===== src/rtl/m_beep_ctrl.sv =====
// m_beep_ctrl: buzzer burst sequencer sitting behind the UART frame decoder.
// Each valid command plays num pulses of a given period and high time on
// o_beep. One command can wait in a pending slot while a burst plays.
// Optional feature macro: BEEP_ABORT_EN adds an i_abort input that cancels
// the running burst and drops any pending command.
module m_beep_ctrl #(
    parameter logic        BEEP_ACTIVE = 1'b1,
    parameter logic [15:0] GAP_CYCLES  = 16'd0
) (
    input  logic        i_clk,
    input  logic        i_rst,
`ifdef BEEP_ABORT_EN
    input  logic        i_abort,
`endif
    input  logic        i_beep_en,
    input  logic [31:0] i_beep_periord,
    input  logic [31:0] i_beep_high,
    input  logic [15:0] i_beep_num,
    output logic        o_beep,
    output logic        o_busy,
    output logic        o_done,
    output logic        o_err,
    output logic        o_ovf
);

    typedef enum logic [1:0] {ST_IDLE, ST_RUN, ST_GAP} state_t;

    state_t      state_q;
    logic [31:0] period_q;
    logic [31:0] high_q;
    logic [31:0] cycCnt_q;
    logic [31:0] cycCnt_d;
    logic [15:0] pulseCnt_q;
    logic [15:0] gapCnt_q;
    logic        pendValid_q;
    logic [31:0] pendPeriod_q;
    logic [31:0] pendHigh_q;
    logic [15:0] pendNum_q;
    logic        beep_q;
    logic        busy_q;
    logic        done_q;
    logic        err_q;
    logic        ovf_q;

    logic        abortReq;
    logic        cmdValid;
    logic        cmdBad;
    logic [31:0] cmdHigh;
    logic        cycWrap;
    logic        runLast;
    logic        gapLast;
    logic [31:0] nxtPeriod;
    logic [31:0] nxtHigh;
    logic [15:0] nxtNum;

`ifdef BEEP_ABORT_EN
    assign abortReq = i_abort;
`else
    assign abortReq = 1'b0;
`endif

    // Command qualification, counter stepping and selection of the next burst source
    // (the pending slot wins; otherwise the strobe arriving this cycle is used).
    always_comb begin
        cmdValid  = i_beep_en && !abortReq && (i_beep_periord != 32'd0) && (i_beep_num != 16'd0);
        cmdBad    = i_beep_en && !abortReq && !((i_beep_periord != 32'd0) && (i_beep_num != 16'd0));
        cmdHigh   = (i_beep_high > i_beep_periord) ? i_beep_periord : i_beep_high;
        cycWrap   = (cycCnt_q == period_q - 32'd1);
        cycCnt_d  = cycWrap ? 32'd0 : cycCnt_q + 32'd1;
        runLast   = (state_q == ST_RUN) && cycWrap && (pulseCnt_q == 16'd1);
        gapLast   = (state_q == ST_GAP) && (gapCnt_q == GAP_CYCLES - 16'd1);
        nxtPeriod = pendValid_q ? pendPeriod_q : i_beep_periord;
        nxtHigh   = pendValid_q ? pendHigh_q   : cmdHigh;
        nxtNum    = pendValid_q ? pendNum_q    : i_beep_num;
    end

    // Burst sequencer: IDLE -> RUN -> (GAP) -> IDLE/RUN, with all outputs registered.
    always_ff @(posedge i_clk or posedge i_rst) begin
        if (i_rst) begin
            state_q      <= ST_IDLE;
            period_q     <= 32'd0;
            high_q       <= 32'd0;
            cycCnt_q     <= 32'd0;
            pulseCnt_q   <= 16'd0;
            gapCnt_q     <= 16'd0;
            pendValid_q  <= 1'b0;
            pendPeriod_q <= 32'd0;
            pendHigh_q   <= 32'd0;
            pendNum_q    <= 16'd0;
            beep_q       <= ~BEEP_ACTIVE;
            busy_q       <= 1'b0;
            done_q       <= 1'b0;
            err_q        <= 1'b0;
            ovf_q        <= 1'b0;
        end else begin
            done_q <= 1'b0;
            err_q  <= cmdBad;
            ovf_q  <= 1'b0;
            if (abortReq) begin
                state_q     <= ST_IDLE;
                pendValid_q <= 1'b0;
                beep_q      <= ~BEEP_ACTIVE;
                busy_q      <= 1'b0;
            end else begin
                case (state_q)
                    ST_IDLE: begin
                        if (cmdValid) begin
                            state_q    <= ST_RUN;
                            period_q   <= nxtPeriod;
                            high_q     <= nxtHigh;
                            cycCnt_q   <= 32'd0;
                            pulseCnt_q <= nxtNum;
                            busy_q     <= 1'b1;
                            beep_q     <= (nxtHigh != 32'd0) ? BEEP_ACTIVE : ~BEEP_ACTIVE;
                        end
                    end
                    ST_RUN: begin
                        if (runLast) begin
                            done_q <= 1'b1;
                            if (pendValid_q || cmdValid) begin
                                if (GAP_CYCLES == 16'd0) begin
                                    state_q     <= ST_RUN;
                                    period_q    <= nxtPeriod;
                                    high_q      <= nxtHigh;
                                    cycCnt_q    <= 32'd0;
                                    pulseCnt_q  <= nxtNum;
                                    busy_q      <= 1'b1;
                                    beep_q      <= (nxtHigh != 32'd0) ? BEEP_ACTIVE : ~BEEP_ACTIVE;
                                    pendValid_q <= pendValid_q && cmdValid;
                                    if (pendValid_q && cmdValid) begin
                                        pendPeriod_q <= i_beep_periord;
                                        pendHigh_q   <= cmdHigh;
                                        pendNum_q    <= i_beep_num;
                                    end
                                end else begin
                                    state_q  <= ST_GAP;
                                    gapCnt_q <= 16'd0;
                                    busy_q   <= 1'b1;
                                    beep_q   <= ~BEEP_ACTIVE;
                                    if (cmdValid) begin
                                        pendValid_q  <= 1'b1;
                                        pendPeriod_q <= i_beep_periord;
                                        pendHigh_q   <= cmdHigh;
                                        pendNum_q    <= i_beep_num;
                                        ovf_q        <= pendValid_q;
                                    end
                                end
                            end else begin
                                state_q <= ST_IDLE;
                                busy_q  <= 1'b0;
                                beep_q  <= ~BEEP_ACTIVE;
                            end
                        end else begin
                            cycCnt_q <= cycCnt_d;
                            if (cycWrap) begin
                                pulseCnt_q <= pulseCnt_q - 16'd1;
                            end
                            beep_q <= (cycCnt_d < high_q) ? BEEP_ACTIVE : ~BEEP_ACTIVE;
                            if (cmdValid) begin
                                pendValid_q  <= 1'b1;
                                pendPeriod_q <= i_beep_periord;
                                pendHigh_q   <= cmdHigh;
                                pendNum_q    <= i_beep_num;
                                ovf_q        <= pendValid_q;
                            end
                        end
                    end
                    ST_GAP: begin
                        if (gapLast) begin
                            state_q     <= ST_RUN;
                            period_q    <= nxtPeriod;
                            high_q      <= nxtHigh;
                            cycCnt_q    <= 32'd0;
                            pulseCnt_q  <= nxtNum;
                            busy_q      <= 1'b1;
                            beep_q      <= (nxtHigh != 32'd0) ? BEEP_ACTIVE : ~BEEP_ACTIVE;
                            pendValid_q <= cmdValid;
                            if (cmdValid) begin
                                pendPeriod_q <= i_beep_periord;
                                pendHigh_q   <= cmdHigh;
                                pendNum_q    <= i_beep_num;
                            end
                        end else begin
                            gapCnt_q <= gapCnt_q + 16'd1;
                            if (cmdValid) begin
                                pendValid_q  <= 1'b1;
                                pendPeriod_q <= i_beep_periord;
                                pendHigh_q   <= cmdHigh;
                                pendNum_q    <= i_beep_num;
                                ovf_q        <= pendValid_q;
                            end
                        end
                    end
                    default: begin
                        state_q <= ST_IDLE;
                        busy_q  <= 1'b0;
                        beep_q  <= ~BEEP_ACTIVE;
                    end
                endcase
            end
        end
    end

    assign o_beep = beep_q;
    assign o_busy = busy_q;
    assign o_done = done_q;
    assign o_err  = err_q;
    assign o_ovf  = ovf_q;

endmodule

===== config.mk =====
export PLATFORM = asap7
export DESIGN_NAME = m_beep_ctrl
export DESIGN_NICKNAME = d
export VERILOG_FILES = /design/src/rtl/m_beep_ctrl.sv
export SDC_FILE = /design/constraint.sdc
export NUM_CORES = 1
export LEC_CHECK = 0
export ABC_AREA = 1
export BUFFER_PORTS_ARGS = -buffer_cell BUFx2_ASAP7_75t_R
export CORE_MARGIN = 2
export CORE_UTILIZATION = 39
export CORNER = BC
export DETAILED_ROUTE_END_ITERATION = 8
export GPL_TIMING_DRIVEN = 0
export SLEW_MARGIN = 20
export SYNTH_ARGS = -nofsm -noshare
export SYNTH_HDL_FRONTEND = slang
export SYNTH_SLANG_ARGS = --single-unit

===== constraint.sdc =====
# times in ps, capacitances in fF
create_clock -name i_clk -period 480 [get_ports i_clk]
set_input_delay 72 -clock i_clk [delete_from_list [all_inputs] [get_ports i_clk]]
set_output_delay 72 -clock i_clk [all_outputs]
set_load 1 [all_outputs]

==> results.cfg, run 1 <==
[yosys]
synthFlopType = DFFASRHQNx1
synth_cell_type_count = 42
synthesis.area_um2 = 234
yosysWarnings = 1
async_flop_share = 1.00
ys_seq_area_frac = 0.320
netlist_instances = 1884
syn_avg_cell_area_um2 = 0.124
ys_ff_latch = 198

[timing]
worst_slack_ps = 15.2
timing.slew.headroom = 0.666
fin_crit_sh = 0.968
min_period_ps = 465
hold_viol = 0
fmax_ghz = 2.15
rsz0062_at_grt = false
tightest_slew_ps = 107
final-max-slew-violation-count = 0
fin_skew_ps = 6.96
setup_violations = 0

[floorplan]
die_h_um = 28.5
start_util = 0.395
rows = 90
die_area_um2 = 813
coreArea_um2 = 593
io_pins = 88
dieWidth_um = 28.5

[worst_setup_path]
rr_startpoint = period_q[16]
critPathMaxFanout = 10
endpoint_kind = flip-flop
r2r_slack_ps = 15
crit_path_start_kind = flip-flop
r2r-end = pendNum_q[4]
critPathRequiredTime_ps = 527
critPathKind = flip-flop to flip-flop
worstPathArrival_ps = 512
rr_worst_depth = 20

[cells_and_area]
finish.utilization = 0.443
diodes = 0
drive_above_1_share = 0.189
mostFrequentLayoutCell = NOR2x1
fill_cells = 3085
area_growth_pct = 12.3
final_cell_mix = 365 x NOR2x1, 227 x NAND2x1, 216 x INVx1, 210 x AO21x1
fin_nets = 2277

[global_route]
grt_max_degree = 46
grt_pass1_wl_mm = 9.30
grtUsageTotal = 0.0913
overflow = 0
grt_pass1_vias = 15706

[placed_design]
place.gp.congestion = 0.601
place_ws_ps = 19.7
port_buffers = 84
dpl.hpwl_mm = 5.19

[run]
drv_cap = 0

[detailed_routing]
vias_per_cell = 7.45
drtPass1Iterations = 4
ant_nets = 0
drtIter0Drc = 366
drcViolationCount = 0
vias = 17750
drt-wirelength-per-cell_um = 2.64
routed_wl_mm = 6.30

[status]
status = complete, no violations

[worst_hold_path]
holdPathEnd = o_err
holdCritStartpoint = i_beep_en
whs_path_depth = 2
hold_path_class = input pin to flip-flop

[cts]
clkTransAtPathRegs_ps = 13
insertion_delay_ps = 63
cts_sinks = 198
tritoncts = done
numCtsBuffers = 17
hold_buffers = 0
clockRootBuffer = BUFx8
h-tree-depth = 4
cts_buffer_depth = 2

[power_and_ir_drop]
ir_worst_vdd_uv = 4160
p_per_area_mw_per_mm2 = 13800
p_leak_nw = 139
## timing repair
item,in CTS,in global routing
setup buffers,0,6
gates resized for setup,0,0
setup endpoints to repair,0,53
## final cells by class
class | instances | area [um2] | share of cell area
plain buffers | 89 | 6.79 | 0.0258
multi-input cells | 1376 | 143 | 0.542
clock buffers | 21 | 6.02 | 0.0229
inverters | 220 | 9.70 | 0.0369
repair buffers | 94 | 7.93 | 0.0302
tie cells | 198 | 8.66 | 0.0329
flip-flops and latches | 198 | 75.1 | 0.285
well taps | 180 | 5.25 | 0.0200
clock inverters | 8 | 0.977 | 0.00371
## layer usage
layer  up-vias  GRT usage  routed length (um)
M4          71     0.0191                 545
M6           0          0                   0
M1        6560          -                   -
M3         983      0.191                3170
M5           0     0.0183                 122
M7           -          0                   0
M2       10136      0.214                2460
## sequential cells by signal, summed over array words and instances (netlist names)
| name | flops |
|---|---|
| cycCnt_q | 32 |
| high_q | 32 |
| pendHigh_q | 32 |
| pendPeriod_q | 32 |
| period_q | 32 |
| pendNum_q | 16 |
| pulseCnt_q | 16 |
| o_beep | 1 |
| o_busy | 1 |
| o_done | 1 |
| o_err | 1 |
| o_ovf | 1 |
| pendValid_q | 1 |
## Yosys cell counts (all sizes together) (10+ instances only)
cell	count	area, um2
NAND3	48	7.83
DFFASRHQN	198	75.1
AND2	38	3.38
AO21	210	18.4
AND5	10	1.17
AND3	21	1.84
OA21	17	1.74
NOR3	14	2.38
BUF	89	6.79
AO32	28	3.27
XOR2	70	11.2
OAI21	95	11.1
OR4	19	1.94
XNOR2	24	3.85
OA211	20	2.33
NAND2	232	20.6
AOI21	101	11.8
NOR2	372	33.0
INV	220	9.67
## power by group
group	internal (mW)	leakage, nW	switching [mW]	total (mW)
Clock	0.371	6.67	0.267	0.638
Combinational	0.846	110	1.10	1.94
Sequential	0.807	22.2	0.244	1.05
## worst max-delay path by stage
stage,start,to,cells after the start
final,period_q[16],pendNum_q[4],20
after detailed placement,period_q[16],pendNum_q[4],20
after floorplan,i_rst,cycCnt_q[0],1
after global routing,period_q[16],pendNum_q[15],20
after CTS,period_q[16],pendNum_q[4],20
after global placement,i_rst,period_q[29],2
## worst max-delay path, stage by stage (launching register included)
cell and delay (ps):
DFFASRHQNx1 52, NAND2x1 24, NOR2x1 26, NAND2x1 20, NOR2x1 21, AOI21x1 25
INVx1 23, NAND3x1 15, NAND2x1 9, NOR2x1 9, NAND2x1 9, NOR2x1 20
NAND2x2 17, NOR2x2 23, INVx2 11, OA211x2 24, BUFx2 23, BUFx3 25
BUFx3 27, NOR2x1 11, AO21x1 13
## kinds of logic (layout without fill, tap and decap cells)
kind of cell	Yosys count	after routing	synth area share
flops	198	198	0.320
fa+ha+maj	7	7	0.00392
xor+xnor	94	94	0.0644
other cells	1	198	0.000187
simple gates	782	782	0.320
buf+inv	309	432	0.0703
compound gates	493	493	0.221
## metrics by stage
step           hold slack (ps)  setup TNS [ps]  std cells  cell area (um2)  total power [mW]
2_1_floorplan             41.1               0       2081              243              2.74
3_3_place_gp              42.4          -18205       2345              254              2.97
3_5_place_dp              42.9               0       2349              256              2.98
4_1_cts                   18.2               0       2378              262              3.62
5_1_grt                   17.4               0       2384              263              3.76
6_report                  21.2               0       2384              263              3.63
(Power assumes the default switching activity.)
==> run 2, diff against run 1 <==
==> constraint.sdc (replaced) <==
# times in ps, capacitances in fF
create_clock -name i_clk -period 480 [get_ports i_clk]
set_input_delay 0 -clock i_clk [delete_from_list [all_inputs] [get_ports i_clk]]
set_output_delay 0 -clock i_clk [all_outputs]
set_load 1 [all_outputs]
==> run 2 against run 1 <==
  * Register-to-register slack lost 3 ps
  * First-iteration DRC count grew 6.8%
  * Utilization grew 4.1 points
  * Maximum frequency shrank 0.61%
  * Routed wire length grew 8.2%
  * Non-clock buffer count grew 328
  * Clock skew grew 1.1 ps
  * Total power grew 3.2%
==> results.cfg, run 2 (same netlist as run 1, synthesis figures left out) <==
[detailed_routing]
drtIter0Drc = 391
drcViolationCount = 0
drt-wirelength-per-cell_um = 2.51
wl_m4_um = 625
vias_per_cell = 7.25
ant_nets = 0
drtPass1Iterations = 4
routed_wl_mm = 6.82
vias = 19670
drt-m2-wl_mm = 2.51
top_layer = M5
wl_m3_mm = 3.44

[global_route]
grtUsageTotal = 0.0987
grt_pass1_wl_mm = 10.1
overflow = 0
grt_pass1_vias = 17410
grt_max_degree = 46

[floorplan]
die_area_um2 = 813
rows = 90
coreArea_um2 = 593
die_h_um = 28.5
io_pins = 88
dieWidth_um = 28.5
start_util = 0.395

[timing]
fin_skew_ps = 8.05
worst_slack_ps = 12.3
hold_viol = 0
timing.slew.headroom = 0.638
fmax_ghz = 2.14
final.setup.tns_ps = 0
setup_violations = 0
min_period_ps = 468
final-max-slew-violation-count = 0
tightest_slew_ps = 116
fin_crit_sh = 0.974
rsz0062_at_grt = true

[run]
drv_cap = 0

[power_and_ir_drop]
p_per_area_mw_per_mm2 = 13000
power_mw = 3.75
ir_worst_vdd_uv = 4150
p_leak_nw = 154

[worst_setup_path]
endpoint_kind = flip-flop
cpLargestDelayFamily = simple AND/OR/NAND/NOR gates
cp_common_cell = NAND2x1
crit_path_start_kind = flip-flop
worstPathArrival_ps = 523
cpPeakStageDelay_ps = 53
crit_chain = NAND2x1 > NOR2x2 > NAND2x1 > NOR2x1 > AOI21x1 > INVx1 > NAND3x1 > NAND2x1 > NOR2x1 > NAND2x1 > NOR2x1 > NAND2x2 > NOR2x2 > INVx2 > OA211x2 > BUFx2 > BUFx3 > BUFx2 > AO21x1 > BUFx2
critPathMaxFanout = 10
critPathKind = flip-flop to flip-flop
critPathRequiredTime_ps = 536
slowest_stage = DFFASRHQNx1
critPathBufInv = 6

[cts]
tritoncts = done
numCtsBuffers = 17
clkTransAtPathRegs_ps = 14
clockRootBuffer = BUFx8
h-tree-depth = 4
cts_buffer_depth = 2
insertion_delay_ps = 64
cts_sinks = 198

[placed_design]
port_buffers = 84
dpl.hpwl_mm = 5.19
place.gp.congestion = 0.601
place_ws_ps = 19.7

[cells_and_area]
finish.utilization = 0.485
diodes = 0
area_growth_pct = 22.7
drive_above_1_share = 0.296
fin_nets = 2605
mostFrequentLayoutCell = BUFx2
final_cell_mix = 475 x BUFx2, 360 x NOR2x1, 227 x NAND2x1, 216 x INVx1, 210 x AO21x1

[status]
status = complete, no violations

[worst_hold_path]
hold_path_class = input pin to flip-flop
## run 2: path summary, 6_finish.rpt
path / slack, ps / cells past startpoint / from / end
max in group asynchronous: 399 / 8 / i_rst / period_q[24]
min in group asynchronous: 4 / 7 / i_rst / pendHigh_q[1]
max reg2reg: 12 / 20 / period_q[16] / pendPeriod_q[0]
min reg2reg: 43 / 1 / pulseCnt_q[13] / pulseCnt_q[13]
min: 3 / 5 / i_beep_periord[4] / pendPeriod_q[4]
max: 12 / 20 / period_q[16] / pendPeriod_q[0]
## run 2: through the flow
step	instance area, um2	cells	hold WS (ps)
final	287	2712	3.32
after global routing	287	2712	3.05
after CTS	285	2693	0.253
after detailed placement	256	2349	14.9
after global placement	254	2345	14.6
after floorplan	243	2081	1.48
## run 2: worst reg2reg max path, stage delays in order (launching register included)
cell and delay (ps):
DFFASRHQNx1 53, NAND2x1 31, NOR2x2 22, NAND2x1 18, NOR2x1 21, AOI21x1 27
INVx1 24, NAND3x1 16, NAND2x1 9, NOR2x1 9, NAND2x1 9, NOR2x1 20
NAND2x2 17, NOR2x2 27, INVx2 13, OA211x2 24, BUFx2 23, BUFx3 28
BUFx2 34, AO21x1 21, BUFx2 13
## run 2: final cells by class
| class | instances | area (um2) |
|---|---|---|
| fill | 2987 | 306 |
| multi-input combinational | 1376 | 143 |
| sequential | 198 | 75.1 |
| timing repair buffer | 422 | 32.1 |
| inverter | 220 | 9.70 |
| tie | 198 | 8.66 |
| buffer | 89 | 6.79 |
| clock buffer | 21 | 6.02 |
| tap | 180 | 5.25 |
| clock inverter | 8 | 0.977 |
## run 2: layer usage
layer / vias to the layer above / global-route usage
M5: 0 / 0.0278
M1: 7216 / -
M3: 1285 / 0.208
M2: 11047 / 0.223
M4: 122 / 0.0192
M6: 0 / 0
M7: - / 0
## run 2: repair_timing
item | 4_1_cts | 5_1_grt
resized for setup | 0 | 5
hold endpoints to repair | 253 | 0
setup buffers | 0 | 19
hold buffers | 315 | 0
setup endpoints to repair | 0 | 76
## run 2: report_power, final
group / switching, mW / total (mW) / leakage (nW) / internal (mW)
Clock: 0.268 / 0.639 / 6.67 / 0.371
Sequential: 0.242 / 1.05 / 22.2 / 0.807
Combinational: 1.14 / 2.06 / 125 / 0.925
==> run 3, diff against run 2 <==
Settings changed: ABC_AREA 1 to 0, TNS_END_PERCENT set to 50.
==> run 3 against run 2 <==
  * Critical path depth fell by 4
  * Total power shrank 60%
  * Clock power up 0.8%
  * Via count grew 1.9%
  * Worst setup slack worse by 4.9 ps
  * Clock-buffer cell count down 3
  * Critical endpoint is now o_beep
  * Largest power group is now clock
  * Highest routed layer unchanged
==> results.cfg, run 3 <==
[timing]
fin_skew_ps = 9.51
worst_slack_ps = 7.34
min_period_ps = 473
hold_viol = 0
holdWs_ps = 2.15
tightest_slew_ps = 83.6
timing.slew.headroom = 0.739
setup_violations = 0
final.setup.tns_ps = 0
rsz0062_at_grt = false
fmax_ghz = 2.12
fin_crit_sh = 0.985
final-max-slew-violation-count = 0

[worst_setup_path]
crit_path_start_kind = flip-flop
critPathRequiredTime_ps = 539
r2r-end = o_beep
cpLargestDelayFamily = simple AND/OR/NAND/NOR gates
slowest_stage = DFFASRHQNx1
rr_worst_depth = 16
crit_start = period_q[2]
rr_startpoint = period_q[2]
r2r_slack_ps = 7
crit_path_end = o_beep
worstPathArrival_ps = 532
cp_common_cell = BUFx3
crit_chain = AND4x1 > BUFx3 > BUFx3 > AND4x1 > XNOR2x2 > OR3x1 > OR4x1 > OR4x1 > BUFx3 > BUFx4f > BUFx3 > BUFx3 > AO21x1 > OR5x1 > AO221x1 > OA221x2
endpoint_kind = flip-flop
critPathBufInv = 6
cpPeakStageDelay_ps = 50
critPathMaxFanout = 10
critPathKind = flip-flop to flip-flop
critical_path_depth = 16

[yosys]
synthSimpleGateAreaFrac = 0.240
synthFlopType = DFFASRHQNx1
synth_cell_type_count = 46
netlist_instances = 1744
ys_seq_area_frac = 0.330
yosysWarnings = 1
synth_commonest_cells = 198 x DFFASRHQNx1, 170 x NAND2x1, 167 x AO21x1, 153 x INVx1, 152 x OA21x2
synth-compound-area-share = 0.273
synth_comb_area_leader = compound AO/OA/AOI/OAI gates
yosysMostFrequentCell = DFFASRHQNx1
synth_fa_ha_area_frac = 0.00461
synth_xor_area_frac = 0.0804
syn_avg_cell_area_um2 = 0.131
synth_top_cell_by_area = DFFASRHQNx1
synthesis.area_um2 = 228
yosys-top-cells-area = DFFASRHQNx1 33%, OA21x2 6.8%, NAND2x1 6.5%
yosysTopAreaCellShare = 0.330
async_flop_share = 1.00
ys_ff_latch = 198

[cts]
numCtsBuffers = 17
tritoncts = done
insertion_delay_ps = 67
cts_sinks = 198
clkTransAtPathRegs_ps = 13
clockRootBuffer = BUFx8
h-tree-depth = 4
cts_buffer_depth = 2

[detailed_routing]
vias = 20049
drt-wirelength-per-cell_um = 2.73
vias_per_cell = 7.86
ant_nets = 0
drtPass1Iterations = 4
drtIter0Drc = 485
routed_wl_mm = 6.96
drcViolationCount = 0

[power_and_ir_drop]
power_mw = 1.49
p_per_area_mw_per_mm2 = 5330
p_leak_nw = 177
ir_worst_vdd_uv = 3310

[cells_and_area]
area_growth_pct = 22.9
final_cells = 2552
fin_nets = 2447
final_cell_mix = 515 x BUFx2, 198 x DFFASRHQNx1, 198 x TIEHIx1, 170 x NAND2x1, 167 x AO21x1
fill_cells = 2924
diodes = 0
drive_above_1_share = 0.432
seq_area_um2 = 75.1
multi_input_area_um2 = 136
mostFrequentLayoutCell = BUFx2

[placed_design]
port_buffers = 81
place_ws_ps = -1.63
placedCellCount = 2202
dpl.hpwl_mm = 5.05
place.gp.congestion = 0.605

[floorplan]
coreArea_um2 = 572
io_pins = 88
start_util = 0.398
die_h_um = 28.2
dieWidth_um = 28.2
die_area_um2 = 793
rows = 88

[status]
status = complete, no violations

[global_route]
grt_max_degree = 50
grtUsageTotal = 0.103
overflow = 0
grt_pass1_vias = 17472
grt_pass1_wl_mm = 10.2

[run]
drv_cap = 0

[worst_hold_path]
hold_path_class = input pin to flip-flop
run 3: cell count changes in the layout (fill, tap and decap cells not counted), moves of 64 or more:
| cell | before | now |
|---|---|---|
| OAI21x1 | 95 | 19 |
| INVx1 | 216 | 152 |
| OA211x2 | 20 | 86 |
| OA21x2 | 17 | 152 |
| NOR2x1 | 360 | 30 |
| AND3x1 | 21 | 91 |
run 3: logic make-up (layout without fill, tap and decap cells):
| logic type | count (synthesis) | count (layout) |
|---|---|---|
| flip-flops | 198 | 198 |
| AO/OA/AOI/OAI | 572 | 572 |
| other | 1 | 198 |
| AND/OR/NAND/NOR | 568 | 568 |
| adder cells (fa/ha/maj) | 8 | 8 |
| buffers and inverters | 283 | 718 |
| XOR/XNOR | 114 | 114 |
run 3: worst min-delay path by stage:
| stage | startpoint | cells past startpoint | slack (ps) | to |
|---|---|---|---|---|
| after floorplan | i_beep_en | 2 | 1 | o_err |
| after global placement | i_beep_num[5] | 2 | 19 | pendNum_q[5] |
| after detailed placement | i_rst | 2 | 13 | pulseCnt_q[4] |
| after CTS | i_beep_high[23] | 6 | 0.2 | pendHigh_q[23] |
| after global routing | i_beep_high[24] | 6 | 0.7 | pendHigh_q[24] |
| final | i_beep_high[9] | 5 | 2 | high_q[9] |
run 3: per-stage QoR:
| stage | area, um2 | utilization |
|---|---|---|
| 2_1_floorplan | 236 | - |
| 3_3_place_gp | 247 | 0.432 |
| 3_5_place_dp | 249 | 0.435 |
| 4_1_cts | 280 | 0.489 |
| 5_1_grt | 280 | 0.489 |
| 6_report | 280 | 0.489 |
run 3: report_power, final:
group / internal [mW] / switching, mW / leakage (nW)
sequential: 0.496 / 0.0239 / 23.0
combinational: 0.168 / 0.159 / 147
clock: 0.352 / 0.293 / 6.63
total: 1.02 / 0.476 / 177
run 3: tightest hold or removal path, delay by kind of cell:
family          cells  cell delay [ps]
compound gates      2               37
simple gates        1               11
buf+inv             2               28
run 3: timing repair:
| action | 4_1_cts | 5_1_grt |
|---|---|---|
| hold buffers | 316 | 0 |
| pin swaps | 0 | 0 |
| cloned | 0 | 0 |
| endpoints found under the hold margin | 304 | 0 |
| gates resized for setup | 1 | 0 |
| setup endpoints to repair | 1 | 1 |
| setup buffers | 0 | 3 |
run 3: routing by layer:
| layer | GRT usage | wire length, um | share of wire | vias up |
|---|---|---|---|---|
| M7 | 0.000140 | 0 | 0 | - |
| M2 | 0.236 | 2550 | 0.37 | 11318 |
| M4 | 0.0299 | 752 | 0.11 | 124 |
| M6 | 0 | 0 | 0 | 0 |
| M1 | - | - | - | 7264 |
| M5 | 0.0174 | 148 | 0.021 | 0 |
| M3 | 0.214 | 3510 | 0.50 | 1343 |
run 3: layout make-up:
type | count | share of cell area
Tie cell | 198 | 0.0309
Timing Repair Buffer | 404 | 0.109
Inverter | 154 | 0.0243
Buffer | 129 | 0.0347
Sequential cell | 198 | 0.268
Multi-Input combinational cell | 1262 | 0.486
Clock buffer | 18 | 0.0196
Clock inverter | 13 | 0.00875
Tap cell | 176 | 0.0183
